`src/rtl/bcd_scan_driver_if.sv`:
```
// Bus between the BPM source and the 3-digit display driver: load
// handshake, converted digits and the digit-select scan code.
interface bcd_scan_driver_if;
    logic [7:0] bin_in;
    logic       load;
    logic       busy;
    logic       done;
    logic [3:0] dig_hund;
    logic [3:0] dig_tens;
    logic [3:0] dig_ones;
    logic [1:0] selec;

    // Producer side: supplies the value and strobe, watches status and digits
    modport master (
        output bin_in,
        output load,
        input  busy,
        input  done,
        input  dig_hund,
        input  dig_tens,
        input  dig_ones,
        input  selec
    );

    // Driver side: consumes the value and strobe, produces status and digits
    modport slave (
        input  bin_in,
        input  load,
        output busy,
        output done,
        output dig_hund,
        output dig_tens,
        output dig_ones,
        output selec
    );
endinterface

```
`src/rtl/bcd_scan_driver.sv`:
```
// 8-bit binary to 3-digit BCD converter (sequential double-dabble, one
// bit per cycle) with optional leading-zero blanking, plus a free-running
// digit-select scan generator for a multiplexed 7-segment display.
// A blanked digit is 4'hF, which the downstream decoder shows as all-off.
module bcd_scan_driver #(
    parameter int REFRESH_DIV = 50000,
    parameter bit BLANK_LZ    = 1'b1
) (
    input logic          clk,
    input logic          reset,
    bcd_scan_driver_if.slave bus
);

    localparam int               CNT_W    = (REFRESH_DIV > 2) ? $clog2(REFRESH_DIV) : 1;
    localparam logic [CNT_W-1:0] CNT_TERM = CNT_W'(REFRESH_DIV - 1);
    localparam logic [3:0]       LZ_RESET = BLANK_LZ ? 4'hF : 4'h0;

    localparam logic [1:0] S_IDLE  = 2'd0;
    localparam logic [1:0] S_SHIFT = 2'd1;
    localparam logic [1:0] S_LATCH = 2'd2;

    logic [1:0]       state;
    logic [7:0]       shift_reg;
    logic [11:0]      scratch;
    logic [2:0]       iter;
    logic             busy_r;
    logic             done_r;
    logic [3:0]       hund_r;
    logic [3:0]       tens_r;
    logic [3:0]       ones_r;
    logic [CNT_W-1:0] refresh_cnt;
    logic [1:0]       selec_r;

    logic [11:0]      scratch_adj;
    logic [19:0]      shifted;
    logic             blank_hund;
    logic             blank_tens;
    logic [3:0]       next_hund;
    logic [3:0]       next_tens;

    function automatic logic [3:0] add3(input logic [3:0] n);
        return (n >= 4'd5) ? (n + 4'd3) : n;
    endfunction

    // One double-dabble step: correct each BCD nibble, then shift the
    // combined {scratch, shift_reg} word left by one bit
    always_comb begin
        scratch_adj = {add3(scratch[11:8]), add3(scratch[7:4]), add3(scratch[3:0])};
        shifted     = {scratch_adj, shift_reg} << 1;
    end

    // Leading-zero blanking of the finished result; tens only blank when
    // hundreds is also blank, so 100 still shows its middle zero
    always_comb begin
        blank_hund = BLANK_LZ && (scratch[11:8] == 4'd0);
        blank_tens = blank_hund && (scratch[7:4] == 4'd0);
        next_hund  = blank_hund ? 4'hF : scratch[11:8];
        next_tens  = blank_tens ? 4'hF : scratch[7:4];
    end

    // Conversion FSM: accept in IDLE, eight shift cycles, then publish the
    // digits together with a one-cycle done pulse
    always_ff @(posedge clk or posedge reset) begin
        if (reset) begin
            state     <= S_IDLE;
            shift_reg <= 8'd0;
            scratch   <= 12'd0;
            iter      <= 3'd0;
            busy_r    <= 1'b0;
            done_r    <= 1'b0;
            hund_r    <= LZ_RESET;
            tens_r    <= LZ_RESET;
            ones_r    <= 4'd0;
        end else begin
            done_r <= 1'b0;
            case (state)
                S_IDLE: begin
                    if (bus.load) begin
                        shift_reg <= bus.bin_in;
                        scratch   <= 12'd0;
                        iter      <= 3'd0;
                        busy_r    <= 1'b1;
                        state     <= S_SHIFT;
                    end
                end
                S_SHIFT: begin
                    scratch   <= shifted[19:8];
                    shift_reg <= shifted[7:0];
                    iter      <= iter + 3'd1;
                    if (iter == 3'd7) begin
                        state <= S_LATCH;
                    end
                end
                S_LATCH: begin
                    hund_r <= next_hund;
                    tens_r <= next_tens;
                    ones_r <= scratch[3:0];
                    done_r <= 1'b1;
                    busy_r <= 1'b0;
                    state  <= S_IDLE;
                end
                default: begin
                    busy_r <= 1'b0;
                    state  <= S_IDLE;
                end
            endcase
        end
    end

    // Free-running refresh divider; the scan code steps on each wrap and
    // never produces 2'b11 (an unexpected 11 recovers to 00)
    always_ff @(posedge clk or posedge reset) begin
        if (reset) begin
            refresh_cnt <= '0;
            selec_r     <= 2'b00;
        end else if (refresh_cnt == CNT_TERM) begin
            refresh_cnt <= '0;
            case (selec_r)
                2'b00:   selec_r <= 2'b01;
                2'b01:   selec_r <= 2'b10;
                default: selec_r <= 2'b00;
            endcase
        end else begin
            refresh_cnt <= refresh_cnt + 1'b1;
        end
    end

    assign bus.busy     = busy_r;
    assign bus.done     = done_r;
    assign bus.dig_hund = hund_r;
    assign bus.dig_tens = tens_r;
    assign bus.dig_ones = ones_r;
    assign bus.selec    = selec_r;

endmodule

```
`src/flat_wrapper.sv`:
```
// flat-port wrapper written by rule: the top's interface ports become plain ports
module bcd_scan_driver_flat 
#(
    parameter int REFRESH_DIV = 50000,
    parameter bit BLANK_LZ    = 1'b1
)
  (clk, reset, bus_bin_in, bus_load, bus_busy, bus_done, bus_dig_hund, bus_dig_tens, bus_dig_ones, bus_selec);
  bcd_scan_driver_if bus_i ();
  input logic clk;
  input logic reset;
  input wire logic [$bits(bus_i.bin_in)-1:0] bus_bin_in;
  input wire logic [$bits(bus_i.load)-1:0] bus_load;
  output wire logic [$bits(bus_i.busy)-1:0] bus_busy;
  output wire logic [$bits(bus_i.done)-1:0] bus_done;
  output wire logic [$bits(bus_i.dig_hund)-1:0] bus_dig_hund;
  output wire logic [$bits(bus_i.dig_tens)-1:0] bus_dig_tens;
  output wire logic [$bits(bus_i.dig_ones)-1:0] bus_dig_ones;
  output wire logic [$bits(bus_i.selec)-1:0] bus_selec;
  assign bus_i.bin_in = bus_bin_in;
  assign bus_i.load = bus_load;
  assign bus_busy = bus_i.busy;
  assign bus_done = bus_i.done;
  assign bus_dig_hund = bus_i.dig_hund;
  assign bus_dig_tens = bus_i.dig_tens;
  assign bus_dig_ones = bus_i.dig_ones;
  assign bus_selec = bus_i.selec;
  bcd_scan_driver #(.REFRESH_DIV(REFRESH_DIV), .BLANK_LZ(BLANK_LZ)) u_core (.clk(clk), .reset(reset), .bus(bus_i));
endmodule
```
`config.mk`:
```
export PLATFORM = ihp-sg13g2
export DESIGN_NAME = bcd_scan_driver_flat
export DESIGN_NICKNAME = d
export VERILOG_FILES = /design/src/rtl/bcd_scan_driver_if.sv /design/src/rtl/bcd_scan_driver.sv /design/src/flat_wrapper.sv
export SDC_FILE = /design/constraint.sdc
export NUM_CORES = 1
export LEC_CHECK = 0
export BUFFER_PORTS_ARGS = -buffer_cell sg13g2_buf_4
export CORE_UTILIZATION = 40
export CTS_CLUSTER_SIZE = 6
export DETAILED_ROUTE_END_ITERATION = 6
export GPL_TIMING_DRIVEN = 0
export PLACE_DENSITY = 0.66
export SETUP_SLACK_MARGIN = 0.2
export SLEW_MARGIN = 5
export SYNTH_ARGS = -nofsm -noshare
export SYNTH_HDL_FRONTEND = slang
export SYNTH_SLANG_ARGS = --single-unit
```
`constraint.sdc`:
```
create_clock -name clk -period 3.2 [get_ports clk]
set_input_delay 0.48 -clock clk [delete_from_list [all_inputs] [get_ports clk]]
set_output_delay 0.48 -clock clk [all_outputs]
set_load 0.005 [all_outputs]
```
# ---- Word-level counts from Yosys, hierarchy flattened
# Index checks and enable logic that the tools add are counted.
dict set report word_totals {
  regBits 57
  wordCells 55
}
dict set report classes {
  addsub 5
  order_cmp 3
  n_eq_ne 7
  muxes 19
  bitwise 1
  reduce_logical 9
}
# cell count
set op_table {}
lappend op_table {{one-hot mux 12 bit (2 select lines)} 1}
lappend op_table {{adder 16 x 1 -> 16 bit, second input constant} 1}
lappend op_table {{== test 16 bit, second input constant} 1}
lappend op_table {{2-to-1 mux 16 bit} 1}
lappend op_table {{2-to-1 mux 4 bit} 4}
lappend op_table {{one-hot mux 8 bit (2 select lines)} 1}
lappend op_table {{greater-or-equal comparator 4 x 3 -> 1 bit, second input constant} 3}
lappend op_table {{2-to-1 mux 12 bit} 1}
lappend op_table {{adder 4 x 2 -> 4 bit, second input constant} 2}
lappend op_table {{zero test 4 bit} 2}
lappend op_table {{2-to-1 mux 8 bit} 1}
lappend op_table {{one-hot mux 2 bit (2 select lines)} 2}
lappend op_table {{2-to-1 mux 3 bit} 2}
lappend op_table {{one-hot mux 3 bit (2 select lines)} 1}
lappend op_table {{AND reduction 2 bit} 3}
lappend op_table {{== test 2 x 1 -> 1 bit, second input constant} 2}
lappend op_table {{zero test 2 bit} 2}
lappend op_table {{2-to-1 mux 2 bit} 2}
lappend op_table {{adder 3 x 1 -> 3 bit, second input constant} 1}
lappend op_table {{adder 3 x 2 -> 3 bit, second input constant} 1}
lappend op_table {{== test 3 bit, second input constant} 1}
lappend op_table {{== test 2 bit, second input constant} 1}
lappend op_table {{2-to-1 mux 1 bit} 2}
lappend op_table {{inequality test 2 x 1 -> 1 bit, second input constant} 1}
lappend op_table {{other kinds (5)} 5}

# ---- Longest topological paths before layout
# Gate-level depths: netlist (run 1).
dict set report depth {
  depth_word 3
  ltp_mapped 6
  depth_no_buf 4
}

# ---- Least setup slack after synthesis (run 1)
# Ideal clock, no wire load.
dict set report synth_timing {
  path_type {input-to-reg}
  start {input port bus_load}
  end {register u_core.shift_reg[7]}
  setup_ps 122
  t_arrival_ps 1049
  path_slack_ps 2029
  stages 4
  path_buffers 2
  path_cell_list {o21ai_1 -> buf_1 -> buf_1 -> mux2_1}
}
dict set report synth_via {
  elab_chain_cells 2
}
# item line
set synth_rtl {}
lappend synth_rtl {{from (decl)} flat_wrapper.sv:12} ;# input wire logic [$bits(bus_i.load)-1:0] bus_load;
lappend synth_rtl {{inequality test 2 bit (no source line)} -}
lappend synth_rtl {{AND reduction 2 bit (no source line)} -}
lappend synth_rtl {{to (signal assigned)} bcd_scan_driver.sv:79} ;# shift_reg <= bus.bin_in;
lappend synth_rtl {{to (signal assigned)} bcd_scan_driver.sv:88} ;# shift_reg <= shifted[7:0];
lappend synth_rtl {{to (decl)} bcd_scan_driver.sv:23} ;# logic [7:0] shift_reg;
# No other way between the ends.
# A chain may end at the register's enable or synchronous reset.

# ---- Final worst setup path (run 1)
dict set report layout_timing {
  start {register u_core.refresh_cnt[0]}
  end {register u_core.refresh_cnt[15]}
}
dict set report layout_via {
  elab_chain_cells 2
}
# item line
set layout_rtl {}
lappend layout_rtl {{from (decl)} bcd_scan_driver.sv:31} ;# logic [CNT_W-1:0] refresh_cnt;
lappend layout_rtl {{from (signal assigned)} bcd_scan_driver.sv:124} ;# refresh_cnt <= refresh_cnt + 1'b1;
lappend layout_rtl {{adder 16 x 1 -> 16 bit / == test 16 bit (equally long branches)} {bcd_scan_driver.sv:124, bcd_scan_driver.sv:116}}
lappend layout_rtl {{2-to-1 mux 16 bit (*)} bcd_scan_driver.sv:116} ;# end else if (refresh_cnt == CNT_TERM) begin
# Every way passes the cells marked *; elsewhere a longest branch is shown, timed or not.

==> metrics.txt, run 1 <==
Yosys top cell area share 58.7%; worst-case vdd ir drop ~2.6 mV; WP data arrival between 1000 and 1500 ps; syn_area_per_cell around 19 um2; synth unique cells 26; clock tree root driver cell buf_4; mapped cell area approximately 4800 um2; largest net degree at the start of global routing 17; Mapped Nets 259; setup TNS 0 ps; Startpoint Class register; Final period util between 30% and 40%; antenna fix cells 0; chip height around 140 um; grt Metal3 use between 7 and 8%; Crit Path Max Fanout 6; Max-Cap Viols 0; Final ANT Viol Nets 0; Metal4 GRT Util 0%; simple-gate portion of the synthesized area 17.1%; Vias 1,871; share of layout cells above drive strength 1 15.4%; total global routing overflow 0; clock insertion delay at the later pin of the skew report 330 ps; Tap Count 0; total track usage 5.27%; clock buffer depth 2; synthesized instance count 248; largest cells by area after synthesis dfrbpq_1, mux2_1, o21ai_1, nand2_1, nor2_1; relative slew slack a little over four fifths; XOR/XNOR Fraction of Synth Area 4.58%; Final Max Slew Viols 0; synth warn 1; die width around 140 um; most common cell after layout, fill and taps aside dfrbpq_1; Final Hold Viols 0; number of CTS-inserted buffers 17; vias in the first global route around 1,900; data required time of the worst path 3410 ps; CTS tree built; Post-DP HPWL around 5.4 mm; clock-pin slew on the worst setup and hold paths 30 ps; most frequent cells in the layout dfrbpq_1, o21ai_1, buf_4; Post-layout nets 317; die area 20,800 um2; area delta synth->final 19.0%; post_cts resized 0; Yosys top cell by area dfrbpq_1; Seq cells post-synth 57; row cnt 28; Via density about 6.0; initial antenna violation count 0; post-synthesis mux area share ~7.6%; Leak Pwr approximately 0.40 uW; postcts setup bufs 0; CP Class register to register; Core Footprint between 10,000 and 15,000 um2; Final Util between 40% and 50%; Metal2 Usage GRT 14.4%; Hold Crit Class register to register; fillcell total roughly 660; sequential cell area fraction in the yosys report between 50% and 60%; failing checks fanout limit; Worst-Margin Slew about 380 ps; fmax about 800 MHz; Routability Congestion between 0.4 and 0.5; H-tree depth 4; nature of the critical path endpoint register; # setup viols final 0; status complete, but fails checks; Initial Utilization between 40% and 50%; RSZ-0062 raised after global routing false; drt drc 0; hold buffer count at cts 0; drt wl/cell approximately 24 um; DRT Pass-1 Iters 4; gr busiest metal Metal2; Final min period 1230 ps; max reg flops 16; final WL 7.53 mm; skew final 6.86 ps; area fraction in compound gates after synthesis slightly above 9%; number of port buffers 26; largest family of logic cells by synthesized area simple AND/OR/NAND/NOR gates; Power per Cell Area ~430 nW/um2; max-fanout violation count 1; Clock Sinks 57; Initial DRC Count 139; first-pass GRT wire length 12.3 mm; IO Count 27
==> metrics by stage <==
stage | hold slack [ps] | area, um2 | setup slack [ps] | cells | total power, uW
after floorplan | 263 | 4760 | 1510 | 248 | 1650
after global placement | 277 | 5130 | 1090 | 274 | 1800
after detailed placement | 278 | 5230 | 1660 | 287 | 1830
after CTS | 287 | 5660 | 1960 | 311 | 2430
after global routing | 298 | 5660 | 1860 | 311 | 2530
final | 285 | 5660 | 1970 | 311 | 2410
==> critical path, stage by stage (launching register included) <==
cell	delay (ps)
dfrbpq_1	230
nand4_1	350
nor4_2	290
a221oi_1	120
nand2b_1	110
==> per-layer routing <==
layer / routed length (um) / up-vias
Metal3: 2990 / 23
Metal5: 0 / -
Metal4: 53 / 0
Metal1: - / 1030
Metal2: 4480 / 818
==> synthesized netlist by cell type <==
library cell and instances:
dfrbpq_1 57, o21ai_1 27, nand2_1 22, mux2_1 20, nor2_1 19, inv_1 16, nand3_1 13, a21oi_1 10
xnor2_1 8, xor2_1 7, buf_1 6, nand2b_1 5, nand4_1 5, nor3_1 5, a22oi_1 4, or2_1 4
or3_1 4, a21o_1 3, and4_1 3, nor4_2 3, nor4_1 2, a221oi_1 1, and2_1 1, buf_2 1
nor2b_1 1, nor3_2 1
==> cell type report <==
| cell class | instances | area (um2) | share of cell area (%) |
|---|---|---|---|
| buffer | 7 | 52.6 | 0.930 |
| multi-input combinational | 168 | 1830 | 32.3 |
| inverter | 16 | 87.1 | 1.54 |
| sequential | 57 | 2790 | 49.3 |
| timing repair buffer | 39 | 472 | 8.34 |
| clock buffer | 17 | 392 | 6.93 |
| clock inverter | 7 | 38.1 | 0.673 |
==> worst paths after layout <==
kind | startpoint | endpoint | slack (ps) | depth (start not counted)
worst max-delay path | u_core.refresh_cnt[0] | u_core.refresh_cnt[15] | 1970 | 4
worst min-delay path | u_core.bus.dig_tens[3] | u_core.bus.dig_tens[3] | 290 | 2
worst max register to register | u_core.refresh_cnt[0] | u_core.refresh_cnt[15] | 1970 | 4
worst min register to register | u_core.bus.dig_tens[3] | u_core.bus.dig_tens[3] | 290 | 2
max in group asynchronous | reset | u_core.shift_reg[0] | 1980 | 5
min in group asynchronous | reset | u_core.refresh_cnt[9] | 620 | 3
==> cell families (layout without fill, tap and decap cells) <==
logic type                count (synthesis)  after routing
and+or+nand+nor                          88             88
DFF                                      57             57
AOI/OAI and AO/OA                        45             45
buffers and inverters                    23             86
muxes                                    20             20
xor gates and xnor gates                 15             15
==> power by group <==
part	switching [uW]	internal, uW	total, uW
combinational	218	255	473
sequential	114	1230	1340
clock	209	382	591
total	541	1870	2410
Power figures use the tool's default switching activity.
==> run 2, diff against run 1 <==
- PLACE_DENSITY: 0.66 -> 0.69
- clock period: 3.2 -> 1.1 ns (I/O delays scaled with it)
==> metrics.txt, run 2 (synthesis results as in run 1) <==
Clk pwr share 24.0%; relative slew slack approximately nine tenths; die area a little over 20,000 um2; drt drc 0; Max-Cap Viols 0; Metal4 GRT Util less than 1%; Hold Crit Class primary input to register; Final Util ~55%; hold buffer count at cts 0; antenna fix cells 0; largest net degree at the start of global routing 17; die width 144 um; clock buffer depth 2; RSZ-0062 raised after global routing true; Via density between 5 and 6; Vias 2,079; H-tree depth 4; worst setup margin roughly 90 ps; most frequent cells in the layout buf_1, dfrbpq_1, buf_4; max reg flops 16; Final ANT Viol Nets 0; Routability Congestion roughly 0.48; CTS tree built; Core Footprint about 11,000 um2; Initial DRC Count 141; first-pass GRT wire length 13.1 mm; Place WS -80.7 ps; drt wl/cell about 23 um; most common cell after layout, fill and taps aside buf_1; status complete, but fails checks; initial antenna violation count 0; Logic pwr share between 20% and 30%; Final Max Slew Viols 0; fmax between 900 and 1000 MHz; Tap Count 0; share of layout cells above drive strength 1 28.2%; # setup viols final 0; fillcell total 609; Int Pwr ~6000 uW; Leak Pwr 0.370 uW; Final Hold Viols 0; Sw Share between 20% and 30%; Power per Cell Area ~1200 nW/um2; Initial Utilization approximately two fifths; failing checks fanout limit; grt Metal3 use 8.42%; total track usage 5.55%; Clock Sinks 57; row cnt 28; non-filler cells, final approximately 360; chip height 144 um; Post-DP HPWL roughly 5.4 mm; area delta synth->final 33.5%; Metal2 Usage GRT 14.5%; clock insertion delay at the later pin of the skew report 330 ps; clock-pin slew on the worst setup and hold paths about 30 ps; nature of the critical path endpoint register; Startpoint Class register; number of port buffers 26; NetSw roughly 1700 uW; total global routing overflow 0; Final period util between 90 and 100%; Post-layout nets around 360; Post-Place Cells ~290; max-fanout violation count 1; worst-case vdd ir drop roughly 16 mV; number of CTS-inserted buffers 17; clock tree root driver cell buf_4; Worst-Margin Slew approximately 250 ps; CP Class register to register; gr busiest metal Metal2; DRT Pass-1 Iters 4; Crit Path Max Fanout 4; final WL a little over 8 mm; IO Count 27; WP data arrival 1220 ps; skew final about 3.8 ps; vias in the first global route ~2,100; Final min period 1010 ps; part of the power in registers 51.8%; hold slack final around 36 ps; data required time of the worst path around 1300 ps
## run 2: layout make-up
type / instances / area (um2) / share of cell area (%)
inverters: 16 / 90.7 / 1.43
clock buffers: 25 / 450 / 7.08
clock inverters: 7 / 38.1 / 0.600
multi-input cells: 168 / 1900 / 29.9
flip-flops and latches: 57 / 2830 / 44.5
repair buffers: 78 / 911 / 14.3
plain buffers: 7 / 136 / 2.14
## run 2: stage by stage
stage	instance area (um2)	TNS [ps]	total power, uW
floorplan	4770	0	4790
global placement	5150	-684	5240
detailed placement	5260	-548	5340
CTS	6070	0	7350
global route	6350	0	7980
finish	6350	0	7610
## run 2: worst max-delay path: stages, from the launching register on
cell and delay (ps):
dfrbpq_2 190, or2_1 130, nor4_2 140, and4_1 200
buf_8 90, mux2_1 150
## run 2: worst paths after layout
| path | depth (start not counted) | slack [ps] | startpoint | end |
|---|---|---|---|---|
| hold reg to reg | 2 | 280 | u_core.bus.dig_tens[0] | u_core.bus.dig_tens[0] |
| setup reg to reg | 5 | 90 | u_core.refresh_cnt[12] | u_core.bus.selec[0] |
| min in group asynchronous | 3 | 210 | reset | u_core.scratch[8] |
| max in group asynchronous | 5 | 330 | reset | u_core.shift_reg[4] |
| hold / removal | 3 | 40 | bus_load | u_core.bus.busy |
| setup / recovery | 5 | 90 | u_core.refresh_cnt[12] | u_core.bus.selec[0] |
## run 2: layer usage
| metal | vias to the layer above | wire length (um) |
|---|---|---|
| Metal2 | 905 | 4680 |
| Metal1 | 1117 | - |
| Metal5 | - | 19 |
| Metal3 | 53 | 3240 |
| Metal4 | 4 | 279 |
## run 2: timing repair
item / in CTS / in global routing
endpoints found under the setup margin: 39 / 37
pin swaps: 9 / 11
setup buffers: 24 / 13
resized for setup: 32 / 27
## run 2: power groups by stage
stage / sequential [uW] / clock [uW] / combinational, uW
finish: 3950 / 1830 / 1840
global route: 4010 / 1960 / 2010
CTS: 3930 / 1860 / 1560
detailed placement: 3940 / 0 / 1400
global placement: 3930 / 0 / 1310
floorplan: 3840 / 0 / 955
==> run 3, diff against run 2 <==
- CELL_PAD_IN_SITES_DETAIL_PLACEMENT: not set -> 0
- CELL_PAD_IN_SITES_GLOBAL_PLACEMENT: not set -> 1
- PLACE_DENSITY: 0.69 -> 0.79
==> metrics.txt, run 3 (synthesis results as in run 1) <==
Max stage delay on crit path 190 ps; final WL slightly above 8 mm; R2R Setup Slk 100 ps; setup TNS 0 ps; Startpoint Class register; drt drc 0; first-pass GRT wire length 12.5 mm; fmax between 900 and 1000 MHz; Core Footprint roughly 11,000 um2; nature of the critical path endpoint register; Hold Crit Class primary input to register; Final Max Slew Viols 0; Worst path slowest cell dfrbpq_2; FF-to-FF Start u_core.refresh_cnt[12]; number of port buffers 26; WHS Endpoint u_core.bus.busy; Tap Count 0; part of the power in registers a little over half; share of layout cells above drive strength 1 about a quarter; clock tree root driver cell buf_4; Clock Sinks between 50 and 60; drt wl/cell about 22 um; clock-pin slew on the worst setup and hold paths ~30 ps; area of the multi-input gates ~1900 um2; CTS tree built; RSZ-0062 raised after global routing true; area delta synth->final 32.0%; die area approximately 21,000 um2; chip height between 100 and 150 um; clock buffer depth 2; Final Hold Viols 0; largest net degree at the start of global routing 17; WP data arrival 1220 ps; IO Count 27; reg2reg end u_core.bus.selec[0]; antenna fix cells 0; Crit Path Max Fanout 3; non-filler cells, final 360; total global routing overflow 0; register area between 2000 and 3000 um2; Vias a little over 2,000; Sw Share 22.5%; worst-case vdd ir drop roughly 10 mV; most frequent cells in the layout buf_1, dfrbpq_1, buf_4; die width about 140 um; Int Pwr ~5800 uW; failing checks fanout limit; Cell Chain, Critical Path or2_1, nor4_2, and4_1, buf_8, mux2_1; Via density 5.74; H-tree depth 4; max-fanout violation count 1; Initial DRC Count 97; row cnt 28; Worst-Margin Slew around 240 ps; most common cell after layout, fill and taps aside buf_1; Final period util 91.2%; Leak Pwr roughly 0.37 uW; status complete, but fails checks; Max-Cap Viols 0; DRT Pass-1 Iters 4; relative slew slack 90.3%; min-delay src bus_load; CP Class register to register; hold buffer count at cts 0; Post-layout nets ~360; Final ANT Viol Nets 0; Power per Cell Area 1190 nW/um2; Post-DP HPWL around 5.3 mm; Logic pwr share 22.8%; Initial Utilization 41.4%; Post-Place Cells about 290; NetSw approximately 1700 uW; total track usage approximately 5.3%; vias in the first global route between 2,000 and 2,500; number of CTS-inserted buffers 17; Clk pwr share between 20% and 30%; FF-to-FF path depth 5; # setup viols final 0; fillcell total between 600 and 700; initial antenna violation count 0; max reg flops 16; clock insertion delay at the later pin of the skew report roughly 330 ps; hold depth 3; Final min period ~1000 ps; skew final about 4.5 ps; data required time of the worst path ~1300 ps; Routability Congestion 0.463
## run 3: cell types whose count changed in the layout (fill, tap and decap cells not counted), moves of 2 or more
cell / previous run / this run
dfrbpq_1: 39 / 43
buf_2: 5 / 9
nand2_1: 19 / 21
nand2_2: 3 / 1
dfrbpq_2: 18 / 14
nor2_2: 6 / 3
nor2_1: 13 / 16
## run 3: worst max-delay path by stage
| stage | startpoint | end | slack, ps | cells after the start |
|---|---|---|---|---|
| after global routing | u_core.refresh_cnt[4] | u_core.refresh_cnt[10] | 30 | 6 |
| after CTS | u_core.refresh_cnt[5] | u_core.bus.selec[0] | 130 | 5 |
| after floorplan | u_core.refresh_cnt[5] | u_core.bus.selec[0] | 90 | 5 |
| final | u_core.refresh_cnt[12] | u_core.bus.selec[0] | 100 | 5 |
| after detailed placement | u_core.state[1] | u_core.shift_reg[7] | -60 | 5 |
| after global placement | u_core.refresh_cnt[0] | u_core.refresh_cnt[9] | -50 | 4 |
## run 3: worst max-delay path, delay by kind of cell (launching register included)
kind          cells  cell delay (ps)
simple gates      3              470
flops             1              190
mux               1              140
buf+inv           1               80
## run 3: layout make-up
type	instances	share of cell area [%]
repair buffers	81	14.6
inverters	16	1.44
clock buffers	24	7.05
clock inverters	7	0.607
plain buffers	7	1.70
multi-input cells	168	29.8
flip-flops and latches	57	44.9
## run 3: power by group through the flow
stage,logic (uW),clock network (uW),registers [uW]
final,1690,1830,3920
after global routing,1860,1960,3980
after CTS,1550,1860,3920
after detailed placement,1400,0,3930
after global placement,1320,0,3940
after floorplan,955,0,3840
## run 3: stage by stage
stage | hold slack (ps) | area (um2) | setup slack [ps] | utilization [%] | total power (uW)
6_report | 35.6 | 6280 | 97.0 | 54.7 | 7440
5_1_grt | 19.3 | 6280 | 34.4 | 54.7 | 7810
4_1_cts | 20.7 | 6020 | 125 | 52.4 | 7330
3_5_place_dp | 274 | 5250 | -61.3 | 45.7 | 5340
3_3_place_gp | 270 | 5150 | -45.5 | 44.8 | 5250
2_1_floorplan | 257 | 4770 | 86.5 | - | 4790
## run 3: timing repair
action,CTS,global route
resized for setup,27,20
setup buffers,21,20
pin swaps,8,8
endpoints found under the setup margin,41,40
## run 3: layer usage
layer / vias to the layer above / GRT usage [%] / wire length (um)
Metal2: 898 / 14.1 / 4650
Metal4: 0 / 0.0660 / 198
Metal5: - / 0 / 0
Metal3: 42 / 7.86 / 3200
Metal1: 1125 / - / -
